$ cat src/rtl/result_ser_pkg.sv
// -----------------------------------------------------------------------------
// result_ser_pkg
// Shared types and constants for the result serializer.
//   ser_state_t      : frame FSM states (IDLE, HDR, PAY, CHK)
//   RES_W_DEF        : default width of one result bus (multiple of 8)
//   NUM_RES_DEF      : default number of result buses per frame
//   HDR_BYTE_DEF     : default first byte of every frame
//   BYTES_PER_RES    : bytes needed to send one result bus
//   FRAME_PAY_BYTES  : payload bytes per frame (header/checksum excluded)
// -----------------------------------------------------------------------------
package result_ser_pkg;

  localparam int         RES_W_DEF       = 24;
  localparam int         NUM_RES_DEF     = 4;
  localparam logic [7:0] HDR_BYTE_DEF    = 8'hA5;
  localparam int         BYTES_PER_RES   = RES_W_DEF / 8;
  localparam int         FRAME_PAY_BYTES = NUM_RES_DEF * BYTES_PER_RES;

  typedef enum logic [1:0] {
    IDLE = 2'd0,
    HDR  = 2'd1,
    PAY  = 2'd2,
    CHK  = 2'd3
  } ser_state_t;

endpackage

$ cat src/rtl/result_serializer.sv
// -----------------------------------------------------------------------------
// result_serializer
// Snapshots the four counter result buses on a capture request and streams
// them out as a framed byte stream over a valid/ready interface:
//   HDR_BYTE, res_sah[MSB..LSB], res_sal, res_aah, res_aal [, checksum]
//
// Optional feature (macro RESULT_SER_CHECKSUM_EN):
//   defined   : a trailing byte holding the XOR of all payload bytes is sent
//   undefined : the frame ends after the last payload byte
//
// Ports:
//   clk          system clock, rising edge
//   rst          synchronous active-high reset
//   res_sah/sal/aah/aal  result buses (RES_W bits each), sampled on capture
//   capture_req  single-cycle capture/start pulse
//   tx_data      outgoing byte
//   tx_valid     tx_data is valid
//   tx_ready     sink accepts the byte this cycle
//   busy         frame in progress
//   frame_done   one-cycle pulse after the last byte of a frame is accepted
//   overrun      sticky: a capture_req arrived while busy and was dropped
// -----------------------------------------------------------------------------
module result_serializer
  import result_ser_pkg::*;
#(
  parameter int         RES_W    = RES_W_DEF,
  parameter int         NUM_RES  = NUM_RES_DEF,
  parameter logic [7:0] HDR_BYTE = HDR_BYTE_DEF
) (
  input  logic             clk,
  input  logic             rst,
  input  logic [RES_W-1:0] res_sah,
  input  logic [RES_W-1:0] res_sal,
  input  logic [RES_W-1:0] res_aah,
  input  logic [RES_W-1:0] res_aal,
  input  logic             capture_req,
  output logic [7:0]       tx_data,
  output logic             tx_valid,
  input  logic             tx_ready,
  output logic             busy,
  output logic             frame_done,
  output logic             overrun
);

  localparam int PAY_BYTES = NUM_RES * (RES_W / 8);
  localparam int PAY_W     = NUM_RES * RES_W;
  localparam int IDX_W     = (PAY_BYTES > 1) ? $clog2(PAY_BYTES) : 1;
  localparam logic [IDX_W-1:0] LAST_IDX = IDX_W'(PAY_BYTES - 1);

  ser_state_t       state;
  ser_state_t       state_next;
  logic [IDX_W-1:0] byte_idx;
  logic [IDX_W-1:0] byte_idx_next;
  logic [PAY_W-1:0] shadow;
  logic [7:0]       pay_byte;
  logic             load_snapshot;
  logic             last_xfer;
  logic             overrun_set;

`ifdef RESULT_SER_CHECKSUM_EN
  logic [7:0]       chk_acc;
  logic [7:0]       chk_acc_next;
`endif

  // Payload byte selected by the byte index; index 0 is the MSB byte of the
  // first result in the snapshot.
  always_comb begin
    pay_byte = '0;
    for (int i = 0; i < PAY_BYTES; i++) begin
      if (byte_idx == IDX_W'(i)) begin
        pay_byte = shadow[PAY_W-1-8*i -: 8];
      end
    end
  end

  // Next-state and output logic. tx_valid/tx_data are pure functions of
  // registered state, so they stay stable while the sink stalls.
  always_comb begin
    state_next    = state;
    byte_idx_next = byte_idx;
    load_snapshot = 1'b0;
    last_xfer     = 1'b0;
    tx_valid      = 1'b0;
    tx_data       = '0;

    case (state)
      IDLE: begin
        if (capture_req) begin
          state_next    = HDR;
          load_snapshot = 1'b1;
        end
      end

      HDR: begin
        tx_valid = 1'b1;
        tx_data  = HDR_BYTE;
        if (tx_ready) begin
          state_next = PAY;
        end
      end

      PAY: begin
        tx_valid = 1'b1;
        tx_data  = pay_byte;
        if (tx_ready) begin
          if (byte_idx == LAST_IDX) begin
            byte_idx_next = '0;
`ifdef RESULT_SER_CHECKSUM_EN
            state_next    = CHK;
`else
            state_next    = IDLE;
            last_xfer     = 1'b1;
`endif
          end else begin
            byte_idx_next = byte_idx + 1'b1;
          end
        end
      end

`ifdef RESULT_SER_CHECKSUM_EN
      CHK: begin
        tx_valid = 1'b1;
        tx_data  = chk_acc;
        if (tx_ready) begin
          state_next = IDLE;
          last_xfer  = 1'b1;
        end
      end
`endif

      default: begin
        state_next = IDLE;
      end
    endcase

    // A request landing on the final-byte accept edge starts the next frame
    // immediately instead of being counted as an overrun.
    if (last_xfer && capture_req) begin
      state_next    = HDR;
      load_snapshot = 1'b1;
    end
  end

  assign overrun_set = capture_req && (state != IDLE) && !last_xfer;
  assign busy        = (state != IDLE);

`ifdef RESULT_SER_CHECKSUM_EN
  // Running XOR of accepted payload bytes; cleared when a new snapshot loads.
  always_comb begin
    chk_acc_next = chk_acc;
    if (load_snapshot) begin
      chk_acc_next = '0;
    end else if (state == PAY && tx_ready) begin
      chk_acc_next = chk_acc ^ pay_byte;
    end
  end
`endif

  always_ff @(posedge clk) begin
    if (rst) begin
      state      <= IDLE;
      byte_idx   <= '0;
      shadow     <= '0;
      frame_done <= 1'b0;
      overrun    <= 1'b0;
`ifdef RESULT_SER_CHECKSUM_EN
      chk_acc    <= '0;
`endif
    end else begin
      state      <= state_next;
      byte_idx   <= byte_idx_next;
      frame_done <= last_xfer;
      if (load_snapshot) begin
        shadow <= {res_sah, res_sal, res_aah, res_aal};
      end
      if (overrun_set) begin
        overrun <= 1'b1;
      end
`ifdef RESULT_SER_CHECKSUM_EN
      chk_acc    <= chk_acc_next;
`endif
    end
  end

endmodule

$ cat config.mk
export PLATFORM = asap7
export DESIGN_NAME = result_serializer
export DESIGN_NICKNAME = d
export VERILOG_FILES = /design/src/rtl/result_ser_pkg.sv /design/src/rtl/result_serializer.sv
export SDC_FILE = /design/constraint.sdc
export NUM_CORES = 1
export LEC_CHECK = 0
export ABC_AREA = 0
export BUFFER_PORTS_ARGS = -buffer_cell BUFx2_ASAP7_75t_R
export CORE_UTILIZATION = 41
export CORNER = BC
export CTS_CLUSTER_DIAMETER = 10
export DETAILED_ROUTE_END_ITERATION = 8
export PLACE_DENSITY = 0.71
export SLEW_MARGIN = 20
export SYNTH_ARGS = -nofsm -noshare
export SYNTH_HDL_FRONTEND = slang
export SYNTH_SLANG_ARGS = --single-unit
$ cat constraint.sdc
# times in ps, capacitances in fF
create_clock -name clk -period 660 [get_ports clk]
set_clock_uncertainty 5 [all_clocks]
set_input_delay 132 -clock clk [delete_from_list [all_inputs] [get_ports clk]]
set_output_delay 132 -clock clk [all_outputs]
set_load 2 [all_outputs]
**Word level (Yosys, flattened, before mapping)**

Cells that the tools add are included.
W data, S select, Z words.

- Flip-flop bits (word level): 104
- Bits in latches: 0
- Bits in writable memories: 0
- Memory bits (read-only): 0
- Bits of input ports: 100
- Output and inout bits: 12
- Word-level logic and storage cells: 67
- Memories: 0

- $add $sub $neg: 1
- $mul: 0
- Divide/modulo/power cells: 0
- Order comparisons: 0
- Eq/ne operators: 21
- Shifts and indexed selects: 0
- Muxes and demuxes: 27
- Bitwise operators: 0
- Reduce and logical (&&, ||, !) cells: 12

Operators by type and width:

| cell | count |
|---|---|
| $mux W8 | 12 |
| $eq A4 B3 Y1 const B | 4 |
| $eq A4 B4 Y1 const B | 4 |
| $pmux W8 S2 | 1 |
| $ne A3 B3 Y1 const B | 4 |
| $eq A4 B2 Y1 const B | 2 |
| $mux W1 | 8 |
| $mux W2 | 4 |
| $ne A2 B2 Y1 const B | 4 |
| $reduce_and A4 Y1 | 2 |
| $pmux W2 S3 | 1 |
| $add A4 B1 Y4 const B | 1 |
| $eq A4 B1 Y1 const B | 1 |
| $logic_not A4 Y1 | 1 |
| $mux W4 | 1 |
| $reduce_or A2 Y1 | 2 |
| $logic_and A1 B1 Y1 | 3 |
| $eq A2 B1 Y1 const B | 1 |
| $eq A2 B2 Y1 const B | 1 |
| $logic_not A2 Y1 | 1 |
| $reduce_and A2 Y1 | 1 |
| $reduce_bool A2 Y1 | 1 |
| $logic_not A1 Y1 | 1 |

**Longest topological paths before layout**

Gate-level depths: netlist (run 1).

- Depth in word-level cells: 14
- Mapped depth: 8
- Mapped depth without buffers: 5

**Worst setup path before layout (run 1)**

No wires, ideal clock.

- Path type: reg-to-output
- Start point: register byte_idx[2]
- End point: output port tx_data[4]
- Data arrival time: 176.3 ps
- Required time: 523.0 ps
- Path slack: 346.7 ps
- Stages on the path, launching flop included: 7
- Path buffers: 2
- Cell sequence: DFFHQNx1 > BUFx2 > NAND2x1 > BUFx2 > OA33x2 > OA211x2 > AOI21x1

- Word-level cells in the longest chain between the ends: 14
- Elaborated cells between the ends (all ways): 25
- Those cells by class: eq/ne (11); mux (13); reduce/logical (1)

RTL lines:

| what | line | RTL |
|---|---|---|
| start, declared | result_serializer.sv:52 | `logic [IDX_W-1:0] byte_idx;` |
| start signal, assigned | result_serializer.sv:171 | `byte_idx <= byte_idx_next;` |
| $logic_not A4 Y1 | result_serializer.sv:70 | `if (byte_idx == IDX_W'(i)) begin` |
| $mux W8 (11 in series) | result_serializer.sv:70 |  |
| $mux W8 * | result_serializer.sv:70 |  |
| $pmux W8 S2 * | result_serializer.sv:86 | `case (state)` |
| end, declared | result_serializer.sv:37 | `output logic [7:0] tx_data,` |

Mark *: on every way between the ends. The rest lies on a longest branch, timed or not.

**Final worst setup path (run 1)**

- Start point: register byte_idx[1]
- End point: output port tx_data[2]

Same word-level chain as after synthesis.

==> results of run 1 <==
==> logic make-up after synthesis <==
logic type      synth area share
compound gates             0.262
xor+xnor                 0.00440
flops                      0.416
simple gates               0.241
buf+inv                   0.0766
==> worst max-delay path: cells and delay by family, from the launching register on <==
family	cells	cell delay [ps]
flops	1	107
compound gates	1	10
simple gates	3	110
buf+inv	2	100
==> power by group through the flow <==
stage | Combinational (mW) | Sequential [mW] | Clock [mW]
final | 0.108 | 0.285 | 0.181
after global routing | 0.110 | 0.286 | 0.188
after global placement | 0.103 | 0.294 | 0
after floorplan | 0.0880 | 0.288 | 0
after CTS | 0.104 | 0.285 | 0.182
after detailed placement | 0.104 | 0.294 | 0
==> through the flow <==
stage / util / hold slack [ps]
final: 0.467 / 41.9
after global routing: 0.467 / 44.5
after CTS: 0.467 / 42.4
after detailed placement: 0.453 / 42.0
after global placement: 0.453 / 41.3
after floorplan: - / 45.8
==> per-layer routing <==
layer  track usage  routed length, µm  up-vias
M2           0.205                647     2927
M1               -                  -     2092
M4          0.0335                211       81
M6               0                  0        0
M7               0                  0        -
M5          0.0359                 84        0
M3           0.170                811      430
==> path summary, 6_finish.rpt <==
| check | depth (start not counted) | start | to | slack, ps |
|---|---|---|---|---|
| worst min register to register | 2 | overrun | overrun | 42 |
| worst max-delay path | 6 | byte_idx[1] | tx_data[2] | 135 |
| worst max register to register | 6 | byte_idx[1] | shadow[78] | 215 |
| worst min-delay path | 2 | overrun | overrun | 42 |
==> cell usage after synthesis (all sizes together), types with 4 or more instances <==
library cell  number
OA21               4
BUF               53
OA22               9
AND3               5
OA211            102
OR3               27
NOR2               6
OA33              13
DFFHQN           104
AND4               8
NAND2            114
OR2                4
OR4               10
AO21              21
INV               20
AOI21             10
AND2              17
==> layout make-up <==
class	instances	area [µm²]
fillers	897	93.6
multi-input cells	361	37.0
well taps	98	2.86
repair buffers	114	8.47
flip-flops and latches	104	30.3
inverters	20	0.889
clock buffers	15	2.49
clock inverters	1	0.0729
==> flip-flops by register name (all words and copies together) (netlist names) <==
| signal | count |
|---|---|
| overrun | 1 |
| byte_idx | 4 |
| shadow | 96 |
| frame_done | 1 |
| state | 2 |
==> metrics.log, run 1 <==
INFO  metric pin_count_of_the_biggest_net_entering_global_routing = 106
INFO  metric async_flop_share = 0
INFO  metric final_critical_path_setup_slack = 135 ps
INFO  metric maxCapViolCount = 0
INFO  metric power.total = 0.574 mW
INFO  metric run_status = finished, final reports clean
INFO  metric hold_viol = 0
INFO  metric placed_cells = 697
INFO  metric floorplan.die.height = 15.3 µm
INFO  metric ioPinCount = 112
INFO  metric drt-initial-drc-count = 360
INFO  metric final_cell_mix = NAND2x1_ASAP7_75t_R (114), BUFx2_ASAP7_75t_R (111), DFFHQNx1_ASAP7_75t_R (104), OA211x2_ASAP7_75t_R (102), OR3x1_ASAP7_75t_R (27)
INFO  metric post-dp-hpwl = 1.29 mm
INFO  metric synthesis.nets = 638
INFO  metric route.vias.total = 5530
INFO  metric powerDensity = 6980 nW/µm²
INFO  metric synth-seq-cells = 104
INFO  metric vias_in_the_first_global_route = 5125
INFO  metric crit_path_cell_trace = INVx1 > NAND2x1 > OR2x2 > AND5x1 > AOI21x1 > BUFx2
INFO  metric most_common_library_cell_in_the_layout_ignoring_fill_and_taps = NAND2x1_ASAP7_75t_R
INFO  metric detailedPlace.worstSlack = 205 ps
INFO  metric timing.final.crit_period = 525 ps
INFO  metric grt_pass1_wl = 2.64 mm
INFO  metric postPlaceCellArea = 79.5 µm²
INFO  metric leakagePower = 51.0 nW
INFO  metric post_synth_inst_count = 538
INFO  metric p_sw = 0.145 mW
INFO  metric post_synth_num_cell_types = 26
INFO  metric synthDominantCellAreaShare = 0.416
INFO  metric cts.repair.resized = 0
INFO  metric crit_path_top_delay_cell = DFFHQNx1_ASAP7_75t_R
INFO  metric setup.worst_path.end_class = output pin
INFO  metric pwr-share-seq = 0.497
INFO  metric layoutNonFillerInstCount = 713
INFO  metric path_clk_slew = 22 ps
INFO  metric post_route_cells_drive_above_1_share = 0.462
INFO  metric track_usage = 0.0906
INFO  metric ys_warn_count = 1
INFO  metric synth.yosys.seq_area_share = 0.416
INFO  metric p_comb_frac = 0.188
INFO  metric fin_tns_setup = 0 ps
INFO  metric worstSetupPathType = flip-flop to output pin
INFO  metric setup_viol = 0
INFO  metric n_antenna_cell = 0
INFO  metric tritoncts.num_buffers = 9
INFO  metric worstSkewPairLatency = 50 ps
INFO  metric io_buffers = 111
INFO  metric max_slew_margin = 0.0895
INFO  metric ctsRootBufferMaster = BUFx4_ASAP7_75t_R
INFO  metric dieWidth = 15.3 µm
INFO  metric start_kind = flip-flop
INFO  metric syn-cell-area = 72.9 µm²
INFO  metric gr-total-overflow = 0
INFO  metric rsz0062_at_grt = false
INFO  metric final_net_count = 710
INFO  metric coreArea = 176 µm²
INFO  metric clock_power_share = 0.316
INFO  metric first_pass_iters = 4
INFO  metric intPower = 0.429 mW
INFO  metric hp-class = flip-flop to flip-flop
INFO  metric gpl.final_weighted_congestion = 0.626
INFO  metric ys_top_cells_by_area = DFFHQNx1_ASAP7_75t_R (42%), OA211x2_ASAP7_75t_R (16%), NAND2x1_ASAP7_75t_R (14%), OR3x1_ASAP7_75t_R (3.2%), BUFx2_ASAP7_75t_R (3.1%)
INFO  metric maximum_level_of_the_cts_h_tree = 3
INFO  metric power.ir.vdd_worst = 0.00229 V
INFO  metric cp_arrival = 388 ps
INFO  metric worst_ep_required_time = 523 ps
INFO  metric viasPerCell = 7.76
INFO  metric clkSinkCount = 104
INFO  metric timing_max_transition_violations_final = 0
INFO  metric synthDominantAreaCellType = DFFHQNx1_ASAP7_75t_R
INFO  metric drt_wl_total = 1.75 mm
INFO  metric finalCritPeriodShare = 0.796
INFO  metric post_route_cell_area = 82.1 µm²
INFO  metric route.detailed.drc = 0
INFO  metric least_margin_pin_slew = 291 ps
INFO  metric max_clock_freq = 1.90 GHz
INFO  metric postCtsSetupBuffers = 0
INFO  metric netSwitchingFraction = 0.252
INFO  metric post_synth.cell_area_avg = 0.136 µm²
INFO  metric syn2layout_area_growth = 12.6%
INFO  metric clock_path_buffers = 2
INFO  metric detail_route.wl_per_cell = 2.46 µm
INFO  metric ys_dominant_reg_cell = DFFHQNx1_ASAP7_75t_R
INFO  metric num_rows = 49
INFO  metric cts.hold.buffers_added = 0
INFO  metric final_antenna_net_count = 0
INFO  metric initial_core_util = 0.415
INFO  metric die_area = 235 µm²
INFO  metric crit_path_max_fanout = 31
INFO  metric timing.critical_path.slowest_cell_delay = 107 ps
INFO  metric clock_tree_from_tritoncts = done
Power figures use the tool's default switching activity.
==> inputs of run 2 (changes only) <==
Clock period 660 ps to 550 ps, I/O delays scaled along.
==> run 2 against run 1 <==
  * Sequential power is 20% higher
  * Critical path type unchanged
  * Critical path depth stayed put
  * Count of clock-buffer cells in the layout is 1 lower
  * Highest routed layer unchanged
  * Largest power group unchanged
  * Largest cell class unchanged
==> metrics.log, run 2 (same netlist as run 1, synthesis figures left out) <==
INFO  metric post_route_cell_area = 81.0 µm² (-1.3%)
INFO  metric p_sw = 0.165 mW (+14%)
INFO  metric gr-total-overflow = 0 (unchanged)
INFO  metric intPower = 0.454 mW (+5.9%)
INFO  metric viasPerCell = 7.74 (-0.26%)
INFO  metric final_net_count = 710 (unchanged)
INFO  metric setup.worst_path.end_class = output pin
INFO  metric ioPinCount = 112 (unchanged)
INFO  metric grt_use_m2 = 0.211 (+0.00596)
INFO  metric power.total = 0.620 mW (+8.0%)
INFO  metric postCtsSetupBuffers = 0 (unchanged)
INFO  metric least_margin_pin_slew = 287 ps (-4.34 ps)
INFO  metric wl_m2 = 662 µm (+2.3%)
INFO  metric syn2layout_area_growth = 11.1%
INFO  metric pin_count_of_the_biggest_net_entering_global_routing = 102 (-3.8%)
INFO  metric hold_viol = 0 (unchanged)
INFO  metric grtUsagem4 = 0.0376 (+0.00411)
INFO  metric route.vias.total = 5500 (-0.54%)
INFO  metric cts.repair.resized = 0 (unchanged)
INFO  metric post_route_cells_drive_above_1_share = 0.460 (-0.00176)
INFO  metric final_antenna_net_count = 0 (unchanged)
INFO  metric register_bank_with_the_most_flops = shadow
INFO  metric track_usage = 0.0913 (+0.000634)
INFO  metric gpl.final_weighted_congestion = 0.654 (+4.5%)
INFO  metric io_buffers = 111 (unchanged)
INFO  metric vias_in_the_first_global_route = 5102 (-0.45%)
INFO  metric tritoncts.num_buffers = 9 (unchanged)
INFO  metric floorplan.die.height = 15.3 µm (unchanged)
INFO  metric ctsRootBufferMaster = BUFx4_ASAP7_75t_R
INFO  metric drt-initial-drc-count = 280 (-22%)
INFO  metric cts.hold.buffers_added = 0 (unchanged)
INFO  metric timing_max_transition_violations_final = 0 (unchanged)
INFO  metric grt.busiest_layer = M2
INFO  metric die_area = 235 µm² (unchanged)
INFO  metric fin_tns_setup = 0 ps (unchanged)
INFO  metric maxCapViolCount = 0 (unchanged)
INFO  metric netSwitchingFraction = 0.267 (+0.0146)
INFO  metric route.detailed.drc = 0 (unchanged)
INFO  metric maximum_level_of_the_cts_h_tree = 3 (unchanged)
INFO  metric leakagePower = 49.9 nW (-2.2%)
INFO  metric initial_core_util = 0.415 (unchanged)
INFO  metric timing.final.crit_period = 493 ps
INFO  metric finalCritPeriodShare = 0.896
INFO  metric crit_path_max_fanout = 23 (-26%)
INFO  metric reg_top3 = shadow: 96 flops, byte_idx: 4 flops, state: 2 flops
INFO  metric m4WireLength = 213 µm (+0.95%)
INFO  metric clock_tree_from_tritoncts = done
INFO  metric dieWidth = 15.3 µm (unchanged)
INFO  metric max_clock_freq = 2.03 GHz
INFO  metric powerDensity = 7650 nW/µm² (+9.5%)
INFO  metric placed_cells = 697 (unchanged)
INFO  metric layoutNonFillerInstCount = 711 (-0.28%)
INFO  metric detail_route.wl_per_cell = 2.48 µm (+0.91%)
INFO  metric worstSetupPathType = flip-flop to output pin
INFO  metric max_slew_margin = 0.103 (+0.0136)
INFO  metric path_clk_slew = 20 ps (-2 ps)
INFO  metric rsz0062_at_grt = false
INFO  metric post-dp-hpwl = 1.30 mm (+0.92%)
INFO  metric num_rows = 49 (unchanged)
INFO  metric coreArea = 176 µm² (unchanged)
INFO  metric pwr-share-seq = 0.554 (+0.057)
INFO  metric grtUsagem3 = 0.164 (-0.00564)
INFO  metric hp-class = flip-flop to flip-flop
INFO  metric final_core_util = 0.461 (-0.00614)
INFO  metric postPlaceCellArea = 79.5 µm² (unchanged)
INFO  metric power.ir.vdd_worst = 0.00171 V (-25%)
INFO  metric setup_viol = 0 (unchanged)
INFO  metric p_comb_frac = 0.204 (+0.016)
INFO  metric clock_power_share = 0.242 (-0.074)
INFO  metric first_pass_iters = 4 (unchanged)
INFO  metric worstSkewPairLatency = 49 ps (about the same)
INFO  metric run_status = finished, final reports clean
INFO  metric largest_reg_flops = 96 (unchanged)
INFO  metric wl_m3 = 795 µm (-2.0%)
INFO  metric clkSinkCount = 104 (unchanged)
INFO  metric grt_pass1_wl = 2.63 mm (-0.30%)
INFO  metric n_antenna_cell = 0 (unchanged)
INFO  metric drt_wl_total = 1.76 mm (+0.63%)
INFO  metric start_kind = flip-flop
INFO  metric worst_ep_required_time = 435 ps (-88 ps)
INFO  metric final_cell_mix = NAND2x1_ASAP7_75t_R (114), BUFx2_ASAP7_75t_R (114), DFFHQNx1_ASAP7_75t_R (104), OA211x2_ASAP7_75t_R (102), OR3x1_ASAP7_75t_R (27)
INFO  metric cp_arrival = 378 ps (-11 ps)
INFO  metric clock_path_buffers = 2 (unchanged)
[run 2: changes by cell type in the layout (fill, tap and decap cells not counted), sizes merged]
cell	previous run	this run
INV	21	20
BUF	129	128
[run 2: area by class of cell]
type	instances	area [µm²]
timing repair buffer	114	8.47
multi-input combinational	361	37.0
fill	918	94.7
clock buffer	14	1.49
inverter	20	0.889
tap	98	2.86
sequential	104	30.3
[run 2: path summary, 6_finish.rpt]
kind | from | slack, ps | cells after the start | end
max | byte_idx[2] | 57 | 6 | tx_data[2]
min | overrun | 42 | 2 | overrun
max reg2reg | byte_idx[0] | 185 | 6 | shadow[80]
min reg2reg | overrun | 42 | 2 | overrun
[run 2: worst max-delay path, cell delays in order, from the launching register on]
cell	delay [ps]
DFFHQNx1_ASAP7_75t_R	92
INVx1_ASAP7_75t_R	74
NAND2x1_ASAP7_75t_R	62
OA33x2_ASAP7_75t_R	34
AND5x1_ASAP7_75t_R	31
AOI21x1_ASAP7_75t_R	10
BUFx2_ASAP7_75t_R	17
[run 2: routing by layer]
metal,vias up,part of all wire
M4,101,0.12
M7,-,0
M2,2859,0.38
M5,0,0.053
M1,2090,-
M3,450,0.45
M6,0,0
[run 2: power groups by stage]
stage	Combinational, mW	Clock [mW]	Sequential [mW]
floorplan	0.106	0	0.345
global placement	0.122	0	0.353
detailed placement	0.123	0	0.353
CTS	0.124	0.152	0.343
global route	0.130	0.160	0.344
finish	0.126	0.150	0.343
[run 2: through the flow]
stage | setup WS, ps | hold slack [ps]
after floorplan | 259 | 45.8
after global placement | 129 | 41.3
after detailed placement | 125 | 41.7
after CTS | 68.3 | 41.9
after global routing | 48.5 | 43.3
final | 57.4 | 41.8
==> inputs of run 3 (changes only) <==
--- a/constraint.sdc
+++ b/constraint.sdc
@@ -4,3 +4,3 @@
 set_input_delay 110 -clock clk [delete_from_list [all_inputs] [get_ports clk]]
 set_output_delay 110 -clock clk [all_outputs]
-set_load 2 [all_outputs]
+set_load 10 [all_outputs]
==> run 3 against run 2 <==
  * Register-to-register slack better by 39 ps
  * Total power is 6.2% higher
  * Design area is 2.0% higher
  * Critical endpoint unchanged
  * Die area stayed put
==> metrics.log, run 3 (same netlist as run 1, synthesis figures left out) <==
INFO  metric holdWs = 42.1 ps (+0.275 ps)
INFO  metric worst_ep_required_time = 435 ps (about the same)
INFO  metric die_area = 235 µm² (unchanged)
INFO  metric clock_path_buffers = 2 (unchanged)
INFO  metric start_kind = flip-flop
INFO  metric final_net_count = 718 (+1.1%)
INFO  metric leakagePower = 51.6 nW (+3.5%)
INFO  metric route.detailed.drc = 0 (unchanged)
INFO  metric viasPerCell = 7.57 (-2.2%)
INFO  metric grtUsagem4 = 0.0332 (-0.00445)
INFO  metric timing.final.crit_period = 506 ps (+13.1 ps)
INFO  metric finalCritPeriodShare = 0.920 (+0.0239)
INFO  metric hp-class = flip-flop to flip-flop
INFO  metric maximum_level_of_the_cts_h_tree = 3 (unchanged)
INFO  metric vias_in_the_first_global_route = 5201 (+1.9%)
INFO  metric io_buffers = 111 (unchanged)
INFO  metric drt-initial-drc-count = 240 (-14%)
INFO  metric final_antenna_net_count = 0 (unchanged)
INFO  metric powerDensity = 7960 nW/µm² (+4.2%)
INFO  metric post-dp-hpwl = 1.34 mm (+2.6%)
INFO  metric setup.worst_path.end_class = output pin
INFO  metric gr-total-overflow = 0 (unchanged)
INFO  metric timing.critical_path.slowest_cell_delay = 91 ps (about the same)
INFO  metric syn2layout_area_growth = 13.3%
INFO  metric floorplan.die.height = 15.3 µm (unchanged)
INFO  metric detail_route.wl_per_cell = 2.47 µm (-0.27%)
INFO  metric cts.repair.resized = 0 (unchanged)
INFO  metric timing_max_transition_violations_final = 0 (unchanged)
INFO  metric n_antenna_cell = 0 (unchanged)
INFO  metric ctsRootBufferMaster = BUFx4_ASAP7_75t_R
INFO  metric tritoncts.num_buffers = 9 (unchanged)
INFO  metric postCtsSetupBuffers = 0 (unchanged)
INFO  metric first_pass_iters = 4 (unchanged)
INFO  metric grt_use_m2 = 0.212 (+0.000888)
INFO  metric ioPinCount = 112 (unchanged)
INFO  metric gpl.final_weighted_congestion = 0.647 (-1.2%)
INFO  metric crit_path_cell_trace = INVx1 > NAND2x1 > OA33x2 > AND5x1 > AOI21x1 > BUFx2
INFO  metric worstSkewPairLatency = 50 ps (about the same)
INFO  metric max_clock_freq = 1.98 GHz (-2.6%)
INFO  metric power.total = 0.658 mW (+6.2%)
INFO  metric cp_arrival = 391 ps (+13 ps)
INFO  metric final_cell_mix = NAND2x1_ASAP7_75t_R (114), BUFx2_ASAP7_75t_R (112), DFFHQNx1_ASAP7_75t_R (104), OA211x2_ASAP7_75t_R (102), OR3x1_ASAP7_75t_R (27)
INFO  metric worstSetupPathType = flip-flop to output pin
INFO  metric reg_top3 = shadow: 96 flops, byte_idx: 4 flops, state: 2 flops
INFO  metric num_rows = 49 (unchanged)
INFO  metric route.vias.total = 5455 (-0.82%)
INFO  metric final_core_util = 0.470 (+0.00912)
INFO  metric postPlaceCellArea = 80.1 µm² (+0.73%)
INFO  metric path_clk_slew = 22 ps (+2 ps)
INFO  metric power.ir.vdd_worst = 0.00188 V (+10%)
INFO  metric dieWidth = 15.3 µm (unchanged)
INFO  metric grtUsagem3 = 0.173 (+0.00906)
INFO  metric most_common_library_cell_in_the_layout_ignoring_fill_and_taps = NAND2x1_ASAP7_75t_R
INFO  metric maxCapViolCount = 0 (unchanged)
INFO  metric track_usage = 0.0934 (+0.00208)
INFO  metric setup_viol = 0 (unchanged)
INFO  metric coreArea = 176 µm² (unchanged)
INFO  metric run_status = finished, final reports clean
INFO  metric initial_core_util = 0.415 (unchanged)
INFO  metric crit_path_max_fanout = 23 (unchanged)
INFO  metric clkSinkCount = 104 (unchanged)
INFO  metric rsz0062_at_grt = false
INFO  metric post_route_cells_drive_above_1_share = 0.469 (+0.00867)
INFO  metric cts.hold.buffers_added = 0 (unchanged)
INFO  metric least_margin_pin_slew = 216 ps (-71.1 ps)
INFO  metric hold_viol = 0 (unchanged)
INFO  metric post_route_cell_area = 82.6 µm² (+2.0%)
INFO  metric crit_path_top_delay_cell = DFFHQNx1_ASAP7_75t_R
INFO  metric pin_count_of_the_biggest_net_entering_global_routing = 102 (unchanged)
INFO  metric fin_tns_setup = 0 ps (unchanged)
INFO  metric grt.busiest_layer = M2
INFO  metric critical_path.top_delay_family = buffers and inverters
INFO  metric clock_tree_from_tritoncts = done
INFO  metric crit_buf_inv = 2 (unchanged)
INFO  metric max_slew_margin = 0.325 (+0.222)
INFO  metric grt_pass1_wl = 2.68 mm (+1.9%)
INFO  metric drt_wl_total = 1.78 mm (+1.1%)
INFO  metric register_bank_with_the_most_flops = shadow
INFO  metric largest_reg_flops = 96 (unchanged)
run 3: worst reg2reg max path, stage by stage (launching register included):
cell and delay (ps):
DFFHQNx1_ASAP7_75t_R 73, INVx1_ASAP7_75t_R 70, AND4x1_ASAP7_75t_R 45, OAI21x1_ASAP7_75t_R 22
BUFx12_ASAP7_75t_R 30, BUFx6f_ASAP7_75t_R 35, NAND2x1_ASAP7_75t_R 18, OA211x2_ASAP7_75t_R 20
run 3: layout make-up:
class	count	area, µm²
sequential	104	30.3
timing repair buffer	122	9.52
tap	98	2.86
multi-input combinational	361	37.0
clock buffer	16	2.04
inverter	20	0.889
fill	926	93.1
run 3: power by group:
| group | internal, mW | switching [mW] |
|---|---|---|
| combinational | 0.0718 | 0.0603 |
| sequential | 0.318 | 0.0245 |
| clock | 0.0912 | 0.0921 |
| total | 0.481 | 0.177 |
run 3: metrics by stage:
| stage | setup slack [ps] | instances |
|---|---|---|
| after floorplan | 238 | 538 |
| after global placement | 118 | 703 |
| after detailed placement | 113 | 703 |
| after CTS | 55.3 | 719 |
| after global routing | 35.8 | 721 |
| final | 44.3 | 721 |
run 3: worst paths after layout:
check             cells past startpoint  slack [ps]   startpoint         end
hold / removal                        2          42      overrun     overrun
setup reg to reg                      7         224  byte_idx[1]   shadow[2]
hold reg to reg                       2          42      overrun     overrun
setup / recovery                      6          44  byte_idx[2]  tx_data[2]
run 3: layer usage:
metal  routed length (µm)  up-vias
M7                      0        -
M6                      0        0
M5                     97        0
M4                    227       94
M3                    804      450
M2                    654     2803
M1                      -     2108
